<file path="src/rtl/quad_steer_decoder_pkg.sv">
`default_nettype none
// ============================================================================
// Module : quad_pkg
// Quadrature state encoding and the prev->cur transition classifier.
// Rev    : 1.0
// ============================================================================
package quad_pkg;

    typedef logic [1:0] quad_state_t;

    localparam quad_state_t Q00 = 2'b00;
    localparam quad_state_t Q01 = 2'b01;
    localparam quad_state_t Q11 = 2'b11;
    localparam quad_state_t Q10 = 2'b10;

    localparam logic DIR_FWD = 1'b1;

    typedef struct packed {
        logic illegal;
        logic move;
        logic fwd;
    } quad_step_t;

    // Forward order is Q00 -> Q01 -> Q11 -> Q10 -> Q00.
    function automatic quad_step_t quad_step(input quad_state_t prev, input quad_state_t cur);
        quad_step_t r;
        r = '0;
        if ((prev ^ cur) == 2'b11) begin
            r.illegal = 1'b1;
        end else if (prev != cur) begin
            r.move = 1'b1;
            case (prev)
                Q00:     r.fwd = (cur == Q01);
                Q01:     r.fwd = (cur == Q11);
                Q11:     r.fwd = (cur == Q10);
                default: r.fwd = (cur == Q00);
            endcase
        end
        return r;
    endfunction

endpackage
`default_nettype wire

</file>
<file path="src/rtl/quad_glitch_filter.sv">
`default_nettype none
// ============================================================================
// Module : quad_glitch_filter
// Two-flop synchroniser followed by a stability counter for one phase.
// Rev    : 1.0
// ============================================================================
module quad_glitch_filter #(
    parameter int FILTER_LEN = 4
) (
    input  logic clk,
    input  logic rst_n,
    input  logic i_async,
    output logic o_filt
);

    localparam logic [3:0] c_CNT_LAST = 4'(FILTER_LEN - 1);

    logic       r_sync0;
    logic       r_sync1;
    logic       r_filt;
    logic [3:0] r_cnt;

    // The filtered value flips only after FILTER_LEN consecutive differing samples.
    always_ff @(posedge clk or negedge rst_n) begin
        if (!rst_n) begin
            r_sync0 <= 1'b0;
            r_sync1 <= 1'b0;
            r_filt  <= 1'b0;
            r_cnt   <= 4'd0;
        end else begin
            r_sync0 <= i_async;
            r_sync1 <= r_sync0;
            if (r_sync1 == r_filt) begin
                r_cnt <= 4'd0;
            end else if (r_cnt == c_CNT_LAST) begin
                r_filt <= r_sync1;
                r_cnt  <= 4'd0;
            end else begin
                r_cnt <= r_cnt + 4'd1;
            end
        end
    end

    assign o_filt = r_filt;

endmodule
`default_nettype wire

</file>
<file path="src/rtl/quad_steer_decoder.sv">
`default_nettype none
// ============================================================================
// Module : quad_steer_decoder
// Quadrature steering decoder: position, step, direction, error and rate.
// Rev    : 1.0
// ============================================================================
module quad_steer_decoder
    import quad_pkg::*;
#(
    parameter int FILTER_LEN = 4,
    parameter int POS_W      = 8,
    parameter int RATE_DIV   = 22500
) (
    input  logic             CLK,
    input  logic             Reset_n,
    input  logic             clr_i,
    input  logic             err_clr_i,
    input  logic             quad_a_i,
    input  logic             quad_b_i,
    output logic [POS_W-1:0] pos_o,
    output logic             step_o,
    output logic             dir_o,
    output logic             err_o,
    output logic [7:0]       rate_o,
    output logic             right_o,
    output logic             left_o
);

    localparam int                c_WIN_W    = $clog2(RATE_DIV);
    localparam logic [c_WIN_W-1:0] c_WIN_LAST = c_WIN_W'(RATE_DIV - 1);
    localparam logic signed [15:0] c_NET_MAX  = 16'sh7FFF;
    localparam logic signed [15:0] c_NET_MIN  = -16'sh8000;

    logic        w_filt_a;
    logic        w_filt_b;
    quad_state_t w_cur;
    quad_state_t r_prev;
    logic        r_valid;
    quad_step_t  w_dec;
    logic        w_step;
    logic        w_illegal;

    logic [c_WIN_W-1:0] r_win_cnt;
    logic [7:0]         r_win_steps;
    logic signed [15:0] r_win_net;
    logic [7:0]         w_steps_nxt;
    logic signed [15:0] w_net_nxt;
    logic               w_term;

    quad_glitch_filter #(.FILTER_LEN(FILTER_LEN)) u_filt_a (
        .clk     (CLK),
        .rst_n   (Reset_n),
        .i_async (quad_a_i),
        .o_filt  (w_filt_a)
    );

    quad_glitch_filter #(.FILTER_LEN(FILTER_LEN)) u_filt_b (
        .clk     (CLK),
        .rst_n   (Reset_n),
        .i_async (quad_b_i),
        .o_filt  (w_filt_b)
    );

    assign w_cur     = {w_filt_a, w_filt_b};
    assign w_dec     = quad_step(r_prev, w_cur);
    assign w_step    = r_valid & w_dec.move & ~clr_i;
    assign w_illegal = r_valid & w_dec.illegal;
    assign w_term    = (r_win_cnt == '0);

    // prev always follows cur once valid, which also resyncs after an illegal jump.
    always_ff @(posedge CLK or negedge Reset_n) begin
        if (!Reset_n) begin
            r_prev  <= Q00;
            r_valid <= 1'b0;
            pos_o   <= '0;
            step_o  <= 1'b0;
            dir_o   <= 1'b0;
            err_o   <= 1'b0;
        end else begin
            step_o <= 1'b0;
            if (w_illegal) begin
                err_o <= 1'b1;
            end else if (err_clr_i) begin
                err_o <= 1'b0;
            end
            if (clr_i) begin
                pos_o   <= '0;
                r_valid <= 1'b0;
            end else if (!r_valid) begin
                r_prev  <= w_cur;
                r_valid <= 1'b1;
            end else begin
                r_prev <= w_cur;
                if (w_dec.move) begin
                    step_o <= 1'b1;
                    dir_o  <= w_dec.fwd ? DIR_FWD : ~DIR_FWD;
                    pos_o  <= w_dec.fwd ? pos_o + 1'b1 : pos_o - 1'b1;
                end
            end
        end
    end

    always_comb begin
        w_steps_nxt = r_win_steps;
        w_net_nxt   = r_win_net;
        if (w_step) begin
            if (r_win_steps != 8'hFF) begin
                w_steps_nxt = r_win_steps + 8'd1;
            end
            if (w_dec.fwd) begin
                if (r_win_net != c_NET_MAX) begin
                    w_net_nxt = r_win_net + 16'sd1;
                end
            end else if (r_win_net != c_NET_MIN) begin
                w_net_nxt = r_win_net - 16'sd1;
            end
        end
    end

    // A step landing on the terminal cycle seeds the next window.
    always_ff @(posedge CLK or negedge Reset_n) begin
        if (!Reset_n) begin
            r_win_cnt   <= '0;
            r_win_steps <= 8'd0;
            r_win_net   <= 16'sd0;
            rate_o      <= 8'd0;
            right_o     <= 1'b0;
            left_o      <= 1'b0;
        end else if (clr_i) begin
            r_win_cnt   <= c_WIN_LAST;
            r_win_steps <= 8'd0;
            r_win_net   <= 16'sd0;
            rate_o      <= 8'd0;
            right_o     <= 1'b0;
            left_o      <= 1'b0;
        end else if (w_term) begin
            r_win_cnt   <= c_WIN_LAST;
            rate_o      <= r_win_steps;
            right_o     <= (r_win_net > 16'sd0);
            left_o      <= (r_win_net < 16'sd0);
            r_win_steps <= {7'd0, w_step};
            r_win_net   <= w_step ? (w_dec.fwd ? 16'sd1 : -16'sd1) : 16'sd0;
        end else begin
            r_win_cnt   <= r_win_cnt - 1'b1;
            r_win_steps <= w_steps_nxt;
            r_win_net   <= w_net_nxt;
        end
    end

endmodule
`default_nettype wire

</file>
<file path="config.mk">
export PLATFORM = ihp-sg13g2
export DESIGN_NAME = quad_steer_decoder
export DESIGN_NICKNAME = d
export VERILOG_FILES = /design/src/rtl/quad_steer_decoder_pkg.sv /design/src/rtl/quad_glitch_filter.sv /design/src/rtl/quad_steer_decoder.sv
export SDC_FILE = /design/constraint.sdc
export NUM_CORES = 1
export LEC_CHECK = 0
export BUFFER_PORTS_ARGS = -buffer_cell sg13g2_buf_2
export CORE_MARGIN = 20
export CORE_UTILIZATION = 48
export CTS_CLUSTER_DIAMETER = 150
export DETAILED_ROUTE_END_ITERATION = 10
export PLACE_DENSITY = 0.67
export SYNTH_ARGS = -nofsm -noshare
export SYNTH_HDL_FRONTEND = slang
export SYNTH_HIERARCHICAL = 1
export SYNTH_SLANG_ARGS = --single-unit
</file>
<file path="constraint.sdc">
create_clock -name CLK -period 3.3 [get_ports CLK]
set_input_delay 0.165 -clock CLK [delete_from_list [all_inputs] [get_ports CLK]]
set_output_delay 0.165 -clock CLK [all_outputs]
set_load 0.05 [all_outputs]
</file>
==> metrics.csv, run 1 <==
stage,metric,value,unit
sta,WHS,0.0279,ns
sta,Final WS setup,1.45,ns
die,Starting Density,50.8,%
cts,CTS tree,built,
place,port bufs,26,
critical_path,peak fanout along the critical path,8,
cts,CTS Sinks,77,
logic_synthesis,largest family of logic cells by synthesized area,simple AND/OR/NAND/NOR gates,
route,Post-Route WL,12700,microns
critical_path,CP startpoint kind,register,
pwr,Design Power,3.30,mW
logic_synthesis,XOR/XNOR Fraction of Synth Area,9.10,%
die,Well Taps,0,
logic_synthesis,Seq cells post-synth,77,
place,DP Area,7650,sq um
critical_path,"slowest stage delay, CP",0.31,ns
die,die height,164,microns
logic_synthesis,Post-Synthesis Cells,426,
die,die area,26800,sq um
route,DR WL Metal4,412,microns
critical_path,CP Data Required Time,3.52,ns
critical_path,FF-to-FF Start,r_win_net[4],
logic_synthesis,share of the synthesized area in the top cell type,51.4,%
layout,area grow syn2layout,10.5,%
critical_path,CP bufs+invs,1,
route,DRT iter0 DRCs,142,
cts,Hold Buf Count CTS,3,
global_routing,number of global-route vias before repair,3277,
route,Metal2 wire length,6770,microns
logic_synthesis,synth top area cells,"dfrbpq_1 51%, xnor2_1 4.9%, a21oi_1 4.5%, xor2_1 4.2%, nand2_1 4.1%",
sta,RSZ-0062 raised after global routing,no,
critical_path,"Arr. time, crit path",2.06,ns
layout,Finished Cell Area,8110,sq um
cts,Post-CTS Setup Inserts,0,
die,Core Box Area,14500,sq um
place,placer congestion estimate,0.466,
logic_synthesis,number of warnings issued by yosys,5,
critical_path,Top Family by Delay on Critical Path,simple AND/OR/NAND/NOR gates,
run_status,failing checks,fanout limit,
sta,min Tclk post-route,1.85,ns
route,DRT Pass-1 Iters,4,
cts,H-tree Lvls,4,
place,detailed placement HPWL,9320,microns
logic_synthesis,post-synthesis compound-gate area fraction,9.12,%
layout,Layout Cells excl Fill,491,
sta,max-fanout violation count,1,
sta,final setup TNS,0,ns
critical_path,CP cell instances,"or4_1, nor4_2, nand4_1, buf_1, and3_1, a221oi_1, and2_1",
cts,Longest Clk Path Bufs,2,
cts,clock-pin slew on the worst setup and hold paths,0.03,ns
critical_path,CP Capture Type,register,
pwr,LEAKAGE,442,nW
logic_synthesis,synthesized area,7340,sq um
logic_synthesis,Syn Nets,432,
critical_path,critical path class,reg -> reg,
pwr,Pwr Density,407,nW/um^2
sta,final setup violating endpoints,0,
route,Via Count,3231,
logic_synthesis,mean cell area of the mapped netlist,17.2,sq um
logic_synthesis,sequential fraction of the synthesis area,51.4,%
sta,Slew headroom,86.3,%
min_path,Hold Startpoint,clr_i,
place,Post-Place Worst Slack,1.51,ns
route,DR vias/cell,6.58,
run,Max-cap violations,0,
run_status,status,"finished, violations left",
pwr,VDD IR max,8.06,mV
place,placed cells,468,
cts,total CTS buffers,17,
sta,fmax,0.541,GHz
layout,# diodes,0,
route,wire length on Metal3,5490,microns
layout,fraction of layout cells with a size suffix above 1,11.2,%
global_routing,gr ovfl total,0,
cts,root cell of the clock tree,buf_4,
global_routing,initial antenna violation count,0,
critical_path,Worst setup startpoint,r_win_net[4],
sta,final critical-path share of the clock period,56.0,%
logic_synthesis,post-synthesis simple-gate area fraction,25.2,%
sta,final hold viol count,0,
die,row count,31,
critical_path,slowest CP cell,nor4_2,
die,# IOs,27,
logic_synthesis,mux contribution to synthesized area,1.76,%
cts,worst skew pair latency,0.33,ns
layout,# nets final,496,
sta,Clock Skew,0.00425,ns
global_routing,gr usage total,6.69,%
route,Antenna Violating Nets Remaining,0,
global_routing,first-pass GRT wire length,20700,microns
sta,Slew Limit Fails,0,
route,wire per inst,25.8,microns
min_path,Hold Crit Class,in -> reg,
critical_path,Worst R2R Setup Slack,1.45,ns
cts,Post-CTS Resized,0,
route,DRC violations left,0,
sta,actual slew at the worst max-slew pin,0.344,ns
logic_synthesis,"area leader, netlist",dfrbpq_1,
die,Die W,164,microns
global_routing,largest net degree at the start of global routing,17,
logic_synthesis,count of cell types in the netlist,34,
layout,Final Util,56.1,%
-- cell usage in the layout (no fill, tap or decap), types with 2 or more instances in the layout --
cell            n
a22oi_1         2
nor2b_1         2
nand3_1        27
and3_1          6
dfrbpq_1       77
buf_8          16
nor3_2          4
dlygate4sd3_1   3
nand2_1        41
or3_1           7
nand4_1        24
nor2_2          2
nor3_1          9
nor2_1         35
inv_1          18
nor4_2          2
mux2_1          6
buf_1          34
nand2b_1        6
a21oi_1        36
xnor2_1        25
or2_1           2
a221oi_1       11
buf_2          26
o21ai_1        15
xor2_1         21
and4_1          3
and2_1         16
nor4_1          4
a21o_1          2
nand2_2         3
or4_1           3
-- flip-flops by register name (all words and copies together), names as in the netlist --
name              cells
pos_o                 8
step_o                1
rate_o                8
r_win_steps           8
u_filt_b/r_sync1      1
u_filt_a/r_sync0      1
u_filt_a/r_sync1      1
u_filt_a/o_filt       1
u_filt_b/r_cnt        4
err_o                 1
right_o               1
u_filt_a/r_cnt        4
left_o                1
u_filt_b/r_sync0      1
dir_o                 1
r_valid               1
r_prev                2
r_win_net            16
u_filt_b/o_filt       1
r_win_cnt            15
-- power breakdown --
group | internal [mW] | total (mW) | switching (mW)
Clock | 0.368 | 0.607 | 0.239
Sequential | 1.46 | 1.59 | 0.127
Combinational | 0.452 | 1.10 | 0.651
-- layer usage --
| metal | share of wire, % | global-route usage, % | vias to the layer above |
|---|---|---|---|
| Metal1 | - | - | 1687 |
| Metal4 | 3.2 | 0 | 2 |
| Metal2 | 53 | 17.1 | 1466 |
| Metal5 | 0.079 | 0 | - |
| Metal3 | 43 | 10.4 | 76 |
-- final cells by class --
class | count | area, sq um
Fill cell | 761 | 6350
Sequential cell | 77 | 3770
Multi-Input combinational cell | 316 | 3310
Timing Repair Buffer | 63 | 532
Clock buffer | 17 | 392
Inverter | 15 | 81.6
Clock inverter | 3 | 16.3
-- cell families after synthesis --
group,count (synthesis)
buf+inv,33
simple gates,197
flops,77
compound gates,66
xor+xnor,46
mux,7
-- cells in the mapped netlist, drive strengths merged --
library cell / count
nor2: 37
xnor2: 25
nor3: 13
nor2b: 2
a22oi: 2
o21ai: 15
nor4: 6
or2: 2
or3: 7
nand2b: 6
inv: 15
nand2: 44
nand3: 27
buf: 18
or4: 3
a21o: 2
mux2: 7
a21oi: 36
a221oi: 11
nand4: 24
nand3b: 1
and2: 16
and3: 6
xor2: 21
and4: 3
dfrbpq: 77
-- final timing paths --
kind	end	cells after the start
hold / removal	pos_o[6]	2
setup / recovery	r_win_net[11]	7
setup reg to reg	r_win_net[11]	7
min in group asynchronous	u_filt_a/r_cnt[1]	1
hold reg to reg	u_filt_a/r_sync1	0
max in group asynchronous	rate_o[2]	4
No activity file was read; power rests on OpenSTA's default activity.
==> inputs of run 2 (changes only) <==
ABC_AREA = 1   (was default)
clock period = 1.7 ns   (was 3.3 ns; I/O delays follow)
==> run 2 against run 1 <==
Against the previous run: the flow finishes with violations (fanout limit, setup timing); maximum frequency decreased by 2.2%; hold slack better by 0.0043 ns; die area increased by 4.3%; via count rose by 32%; clock-buffer cell count increased by 12; combinational power grew to 4.5 times the previous value; cell count increased by 51%; register-to-register slack worse by 1.6 ns; synthesized cell count grew 28%; critical path type unchanged.
==> metrics.csv, run 2 <==
stage,metric,value,unit,change
sta,Clock Skew,0.00404,ns,was 0.00425 ns
layout,highest-count cells in the layout ignoring fill and taps,"134 x buf_1, 83 x nand2_1, 77 x inv_1",,"was 77 x dfrbpq_1, 41 x nand2_1, 36 x a21oi_1"
layout,# diodes,0,,unchanged
layout,multi-input logic area,3570,sq um,was 3310 sq um
sta,final critical-path share of the clock period,111,%,was 56.0%
sta,fmax,0.530,GHz,was 0.541 GHz
cts,H-tree Lvls,4,,unchanged
logic_synthesis,count of cell types in the netlist,29,,was 34
layout,Final Util,65.9,%,was 56.1%
cts,Longest Clk Path Bufs,2,,unchanged
die,Core Box Area,15300,sq um,was 14500 sq um
run_status,status,"finished, violations left",,unchanged
sta,min Tclk post-route,1.89,ns,was 1.85 ns
die,Starting Density,50.6,%,was 50.8%
place,placed cells,642,,was 468
die,row count,32,,was 31
critical_path,critical path class,reg -> reg,,unchanged
layout,"commonest non-fill, non-tap cell in the layout",buf_1,,was dfrbpq_1
die,# IOs,27,,unchanged
sta,final setup TNS,-4.84,ns,was 0 ns
pwr,VDD IR max,15.5,mV,was 8.06 mV
die,Well Taps,0,,unchanged
place,DP Area,8580,sq um,was 7650 sq um
global_routing,first-pass GRT wire length,24900,microns,was 20700 microns
route,DRC violations left,0,,unchanged
global_routing,largest net degree at the start of global routing,17,,unchanged
layout,area grow syn2layout,30.4,%,was 10.5%
place,detailed placement HPWL,10800,microns,was 9320 microns
layout,Layout Cells excl Fill,742,,was 491
sta,final hold viol count,0,,unchanged
cts,CTS tree,built,,unchanged
pwr,Design Power,9.36,mW,was 3.30 mW
layout,largest reg by FF count,r_win_net,,unchanged
critical_path,peak fanout along the critical path,4,,was 8
route,DRT Pass-1 Iters,4,,unchanged
critical_path,Worst R2R Setup Slack,-0.19,ns,was 1.45 ns
global_routing,gr usage total,7.42,%,was 6.69%
route,Via Count,4273,,was 3231
place,placer congestion estimate,0.502,,was 0.466
logic_synthesis,Seq cells post-synth,77,,unchanged
cts,CTS Sinks,77,,unchanged
pwr,Pwr Density,926,nW/um^2,was 407 nW/um^2
logic_synthesis,number of warnings issued by yosys,5,,unchanged
cts,root cell of the clock tree,buf_4,,unchanged
cts,worst skew pair latency,0.33,ns,about the same
cts,clock-pin slew on the worst setup and hold paths,0.03,ns,about the same
die,Die W,167,microns,was 164 microns
critical_path,CP Data Required Time,1.91,ns,was 3.52 ns
global_routing,gr ovfl total,0,,unchanged
layout,Largest register FFs,16,,unchanged
logic_synthesis,cell with the most instances after synthesis,nand2_1,,was dfrbpq_1
sta,Final WS setup,-0.188,ns,was 1.45 ns
global_routing,number of global-route vias before repair,4098,,was 3277
route,Antenna Violating Nets Remaining,0,,unchanged
logic_synthesis,synthesized area,7750,sq um,was 7340 sq um
run,Max-cap violations,0,,unchanged
run_status,failing checks,"fanout limit, setup timing",,was fanout limit
critical_path,CP Capture Type,register,,unchanged
place,port bufs,26,,unchanged
logic_synthesis,most instantiated cells after synthesis,"109 x nand2_1, 80 x inv_1, 77 x dfrbpq_1",,"was 77 x dfrbpq_1, 41 x nand2_1, 36 x a21oi_1"
critical_path,"Arr. time, crit path",2.10,ns,was 2.06 ns
logic_synthesis,Syn Nets,551,,was 432
pwr,LEAKAGE,400,nW,was 442 nW
cts,total CTS buffers,17,,unchanged
logic_synthesis,share of the synthesized area in the top cell type,48.7,%,was 51.4%
route,wire per inst,21.6,microns,was 25.8 microns
layout,Regs by FF count,"r_win_net: 16 flops, r_win_cnt: 15 flops",,unchanged
layout,Finished Cell Area,10100,sq um,was 8110 sq um
logic_synthesis,mean cell area of the mapped netlist,14.2,sq um,was 17.2 sq um
logic_synthesis,synth top area cells,"dfrbpq_1 49%, nand2_1 10%, o21ai_1 6.1%, inv_1 5.6%, xnor2_1 4.7%",,"was dfrbpq_1 51%, xnor2_1 4.9%, a21oi_1 4.5%, xor2_1 4.2%, nand2_1 4.1%"
route,DR vias/cell,5.76,,was 6.58
critical_path,CP startpoint kind,register,,unchanged
logic_synthesis,ys flop type,dfrbpq_1,,unchanged
route,DRT iter0 DRCs,301,,was 142
sta,actual slew at the worst max-slew pin,0.273,ns,was 0.344 ns
layout,Reg area,3780,sq um,was 3770 sq um
min_path,Hold Crit Class,in -> reg,,unchanged
layout,fraction of layout cells with a size suffix above 1,20.5,%,was 11.2%
die,die height,167,microns,was 164 microns
route,Post-Route WL,16100,microns,was 12700 microns
global_routing,initial antenna violation count,0,,unchanged
logic_synthesis,Post-Synthesis Cells,545,,was 426
layout,Fillers,735,,was 761
logic_synthesis,sequential fraction of the synthesis area,48.7,%,was 51.4%
layout,# nets final,735,,was 496
sta,Slew headroom,89.1,%,was 86.3%
logic_synthesis,"area leader, netlist",dfrbpq_1,,unchanged
sta,max-fanout violation count,1,,unchanged
die,die area,27900,sq um,was 26800 sq um
sta,Slew Limit Fails,0,,unchanged
sta,RSZ-0062 raised after global routing,yes,,was no
sta,final setup violating endpoints,41,,was 0
run 2: cell types whose count changed in the layout (fill, tap and decap cells not counted), moves of 16 or more:
cell and delta:
buf_1 +100, inv_1 +59, nand2_1 +42, nand2_2 +30, nand4_1 -18, o21ai_1 +37, xor2_1 -16
run 2: per-stage QoR:
step | hold slack (ns) | setup slack [ns]
finish | 0.0322 | -0.188
CTS | 0.0174 | -0.0302
global route | 0.0123 | -0.307
global placement | 0.177 | -0.0316
floorplan | 0.117 | -0.0819
detailed placement | 0.177 | -0.0719
run 2: critical path, cell delays in order, from the launching register on:
cell and delay, ns:
dfrbpq_2 0.19, nor2_2 0.07, nand2b_2 0.06, nor2_2 0.06, inv_2 0.03, nor2_2 0.05
inv_2 0.04, nor2_2 0.08, nand2b_2 0.09, nor2_2 0.09, nand2b_2 0.07, nor2_2 0.07
nand2b_2 0.07, nor2_2 0.07, nand2b_2 0.06, nor2_2 0.08, nand2_2 0.11, nand2_2 0.08
buf_8 0.09, buf_16 0.07, buf_1 0.08, buf_1 0.09, buf_2 0.08, a21oi_2 0.02
run 2: timing repair:
action | in CTS | in global routing
pin swaps | 4 | 19
setup buffers | 51 | 31
hold buffers | 4 | 0
setup endpoints to repair | 34 | 45
gates resized for setup | 32 | 57
endpoints found under the hold margin | 4 | 0
run 2: final timing paths:
| kind | startpoint | end | depth (start not counted) |
|---|---|---|---|
| worst min register to register | u_filt_b/r_sync0 | u_filt_b/r_sync1 | 0 |
| worst max-delay path | r_win_cnt[1] | r_win_cnt[2] | 23 |
| worst min-delay path | clr_i | right_o | 3 |
| worst max register to register | r_win_cnt[1] | r_win_cnt[2] | 23 |
| max in group asynchronous | Reset_n | pos_o[7] | 3 |
| min in group asynchronous | Reset_n | r_win_steps[7] | 2 |
run 2: area by class of cell:
type | count | area share [%]
flip-flops and latches | 77 | 37.4
multi-input cells | 371 | 35.4
repair buffers | 181 | 17.7
clock buffers | 29 | 4.74
inverters | 81 | 4.63
clock inverters | 3 | 0.162
run 2: logic make-up (layout without fill, tap and decap cells):
group | after synthesis | count (layout) | share of synthesized area (%)
and+or+nand+nor | 248 | 248 | 26.9
buffers and inverters | 97 | 294 | 7.63
AOI/OAI and AO/OA | 92 | 92 | 11.0
DFF | 77 | 77 | 48.7
xor gates and xnor gates | 30 | 30 | 5.62
muxes | 1 | 1 | 0.234
run 2: routing by layer:
metal	routed length [microns]	track usage (%)
Metal2	8700	19.2
Metal3	6750	11.4
Metal4	610	0
Metal5	1	0
run 2: where the power goes:
| part | switching (mW) | internal, mW |
|---|---|---|
| clock network | 0.511 | 0.793 |
| registers | 0.172 | 2.96 |
| logic | 2.83 | 2.09 |
| total | 3.51 | 5.85 |
==> inputs of run 3 (changes only) <==
ABC_AREA = default   (was 1)
==> run 3 against run 2 <==
Against the previous run: the run ends with fanout limit unresolved; die area fell by 4.1%; flip-flop and latch count stayed put; global-route usage shrank 0.66 points; combinational power decreased by 54%; non-clock buffer count fell by 95; register-to-register slack improved by 0.35 ns; wire length fell by 21%; setup slack improved by 0.35 ns; clock-buffer cell count fell by 12; clock power decreased by 8%; highest routed layer is now Metal4.
==> metrics.csv, run 3 (synthesis results as in run 1) <==
stage,metric,value,unit,change
sta,final setup TNS,0,ns,was -4.84 ns
route,Metal2 wire length,6970,microns,was 8700 microns
min_path,Hold Startpoint,u_filt_a/r_sync0,,was clr_i
route,DRT iter0 DRCs,196,,was 301
layout,largest reg by FF count,r_win_net,,unchanged
sta,RSZ-0062 raised after global routing,no,,was yes
run_status,failing checks,fanout limit,,"was fanout limit, setup timing"
sta,actual slew at the worst max-slew pin,0.316,ns,was 0.273 ns
min_path,hold path cells,0,,was 3
critical_path,CP bufs+invs,1,,was 7
layout,Largest register FFs,16,,unchanged
run_status,status,"finished, violations left",,unchanged
critical_path,Worst setup startpoint,u_filt_a/o_filt,,was r_win_cnt[1]
global_routing,first-pass GRT wire length,20800,microns,was 24900 microns
route,DRT Pass-1 Iters,4,,unchanged
route,DR vias/cell,6.39,,was 5.76
critical_path,"slowest stage delay, CP",0.29,ns,was 0.19 ns
critical_path,"Arr. time, crit path",1.75,ns,was 2.10 ns
route,Post-Route WL,12700,microns,was 16100 microns
sta,Slew Limit Fails,0,,unchanged
sta,Clock Skew,0.00505,ns,was 0.00404 ns
route,wire per inst,24.6,microns,was 21.6 microns
pwr,Pwr Density,787,nW/um^2,was 926 nW/um^2
cts,worst skew pair latency,0.34,ns,was 0.33 ns
pwr,switch share,30.7,%,was 37.5%
layout,fraction of layout cells with a size suffix above 1,11.7,%,was 20.5%
pwr,Comb pwr share,34.9,%,was 52.5%
route,DRC violations left,0,,unchanged
layout,Regs by FF count,"r_win_net: 16 flops, r_win_cnt: 15 flops",,unchanged
layout,Fillers,774,,was 735
critical_path,CP Data Required Time,1.91,ns,about the same
critical_path,Worst R2R Setup Slack,0.16,ns,was -0.19 ns
route,Via Count,3286,,was 4273
critical_path,slowest CP cell,dfrbpq_1,,was dfrbpq_2
sta,final setup violating endpoints,0,,was 41
place,placer congestion estimate,0.465,,was 0.502
route,highest metal used,Metal4,,was Metal5
place,detailed placement HPWL,9400,microns,was 10800 microns
pwr,LEAKAGE,424,nW,was 400 nW
sta,fmax,0.651,GHz,was 0.530 GHz
cts,clock-pin slew on the worst setup and hold paths,0.03,ns,about the same
die,# IOs,27,,unchanged
cts,CTS tree,built,,unchanged
die,row count,31,,was 32
global_routing,gr usage total,6.76,%,was 7.42%
layout,"commonest non-fill, non-tap cell in the layout",dfrbpq_1,,was buf_1
global_routing,gr ovfl total,0,,unchanged
route,Antenna Violating Nets Remaining,0,,unchanged
critical_path,FF-to-FF Start,u_filt_a/o_filt,,was r_win_cnt[1]
sta,final critical-path share of the clock period,90.4,%,was 111%
die,Starting Density,50.8,%,was 50.6%
layout,Reg area,3770,sq um,was 3780 sq um
layout,area grow syn2layout,13.4,%,was 30.4%
critical_path,Register-to-Register Path Depth,7,,was 23
global_routing,initial antenna violation count,0,,unchanged
pwr,NetSw,2.01,mW,was 3.51 mW
die,Die W,164,microns,was 167 microns
critical_path,CP dominant cell by count,xnor2_1,,was nor2_2
cts,root cell of the clock tree,buf_4,,unchanged
critical_path,CP startpoint kind,register,,unchanged
critical_path,critical path class,reg -> reg,,unchanged
critical_path,CP cell instances,"xnor2_1, xnor2_1, nor2_2, buf_1, nand4_1, xor2_1, a21oi_1",,"was nor2_2, nand2b_2, nor2_2, inv_2, nor2_2, inv_2, nor2_2, nand2b_2, nor2_2, nand2b_2, nor2_2, nand2b_2, nor2_2, nand2b_2, nor2_2, nand2_2, nand2_2, buf_8, buf_16, buf_1, buf_1, buf_2, a21oi_2"
critical_path,CP Capture Type,register,,unchanged
die,Core Box Area,14500,sq um,was 15300 sq um
route,wire length on Metal3,5370,microns,was 6750 microns
critical_path,Top Family by Delay on Critical Path,XOR/XNOR gates,,was simple AND/OR/NAND/NOR gates
sta,min Tclk post-route,1.54,ns,was 1.89 ns
sta,Final WS setup,0.163,ns,was -0.188 ns
cts,Longest Clk Path Bufs,2,,unchanged
die,die area,26800,sq um,was 27900 sq um
critical_path,reg2reg end,r_win_net[2],,was r_win_cnt[2]
min_path,Min-Delay Endpoint,u_filt_a/r_sync1,,was right_o
pwr,VDD IR max,14.5,mV,was 15.5 mV
pwr,Int Pwr,4.54,mW,was 5.85 mW
min_path,Hold Crit Class,reg -> reg,,was in -> reg
cts,CTS Sinks,77,,unchanged
die,Well Taps,0,,unchanged
layout,# nets final,519,,was 735
sta,max-fanout violation count,1,,unchanged
route,DR WL Metal4,314,microns,was 610 microns
run,Max-cap violations,0,,unchanged
layout,multi-input logic area,3320,sq um,was 3570 sq um
global_routing,number of global-route vias before repair,3362,,was 4098
place,Post-Place Worst Slack,0.0906,ns,was -0.0719 ns
pwr,Sequential Power Share,46.9,%,was 33.5%
cts,H-tree Lvls,4,,unchanged
cts,total CTS buffers,17,,unchanged
pwr,clock power share,18.2,%,was 13.9%
layout,# diodes,0,,unchanged
sta,final hold viol count,0,,unchanged
die,die height,164,microns,was 167 microns
layout,highest-count cells in the layout ignoring fill and taps,"77 x dfrbpq_1, 51 x buf_1, 41 x nand2_1",,"was 134 x buf_1, 83 x nand2_1, 77 x inv_1"
sta,Slew headroom,87.4,%,was 89.1%
place,port bufs,26,,unchanged
global_routing,largest net degree at the start of global routing,17,,unchanged
critical_path,peak fanout along the critical path,7,,was 4
==> run 3: how the worst max path moves through the flow <==
stage	end	slack (ns)	cells after the start
finish	r_win_net[2]	0.16	7
global route	r_win_net[4]	0.02	7
CTS	r_win_net[14]	0.07	6
detailed placement	r_win_net[14]	0.09	6
global placement	r_win_net[11]	0.16	7
floorplan	r_win_net[11]	0.25	8
==> run 3: per-layer routing <==
metal / vias up / GRT usage, %
Metal1: 1728 / -
Metal2: 1485 / 17.5
Metal3: 73 / 10.4
Metal4: 0 / 0
Metal5: - / 0
==> run 3: per-stage QoR <==
stage / total power, mW / std cells / instance area [sq um] / utilization [%] / hold WS [ns]
2_1_floorplan: 4.73 / 426 / 7340 / - / 0.117
3_3_place_gp: 5.20 / 482 / 7760 / 53.7 / 0.176
3_5_place_dp: 5.27 / 482 / 7760 / 53.7 / 0.177
4_1_cts: 6.49 / 507 / 8250 / 57.1 / 0.193
5_1_grt: 6.91 / 514 / 8320 / 57.6 / 0.186
6_report: 6.55 / 514 / 8320 / 57.6 / 0.196
==> run 3: timing repair <==
item                                   4_1_cts  5_1_grt
setup endpoints to repair                    0        8
gates resized for setup                      0        1
setup buffers                                0        7
hold buffers                                 5        0
endpoints found under the hold margin        5        0
==> run 3: layout make-up <==
| class | count | area share [%] |
|---|---|---|
| inverters | 15 | 0.981 |
| clock buffers | 17 | 4.71 |
| multi-input cells | 316 | 39.9 |
| flip-flops and latches | 77 | 45.3 |
| clock inverters | 3 | 0.196 |
| repair buffers | 86 | 8.83 |
==> run 3: worst reg2reg max path, stage by stage, from the launching register on <==
cell and delay (ns):
dfrbpq_1 0.29, xnor2_1 0.22, xnor2_1 0.18, nor2_2 0.18, buf_1 0.18, nand4_1 0.15
xor2_1 0.14, a21oi_1 0.09
==> run 3: power groups by stage <==
stage	combinational [mW]	sequential, mW	clock (mW)
2_1_floorplan	1.59	3.15	0
3_3_place_gp	2.12	3.09	0
3_5_place_dp	2.17	3.10	0
4_1_cts	2.20	3.07	1.22
5_1_grt	2.52	3.11	1.29
6_report	2.28	3.07	1.19
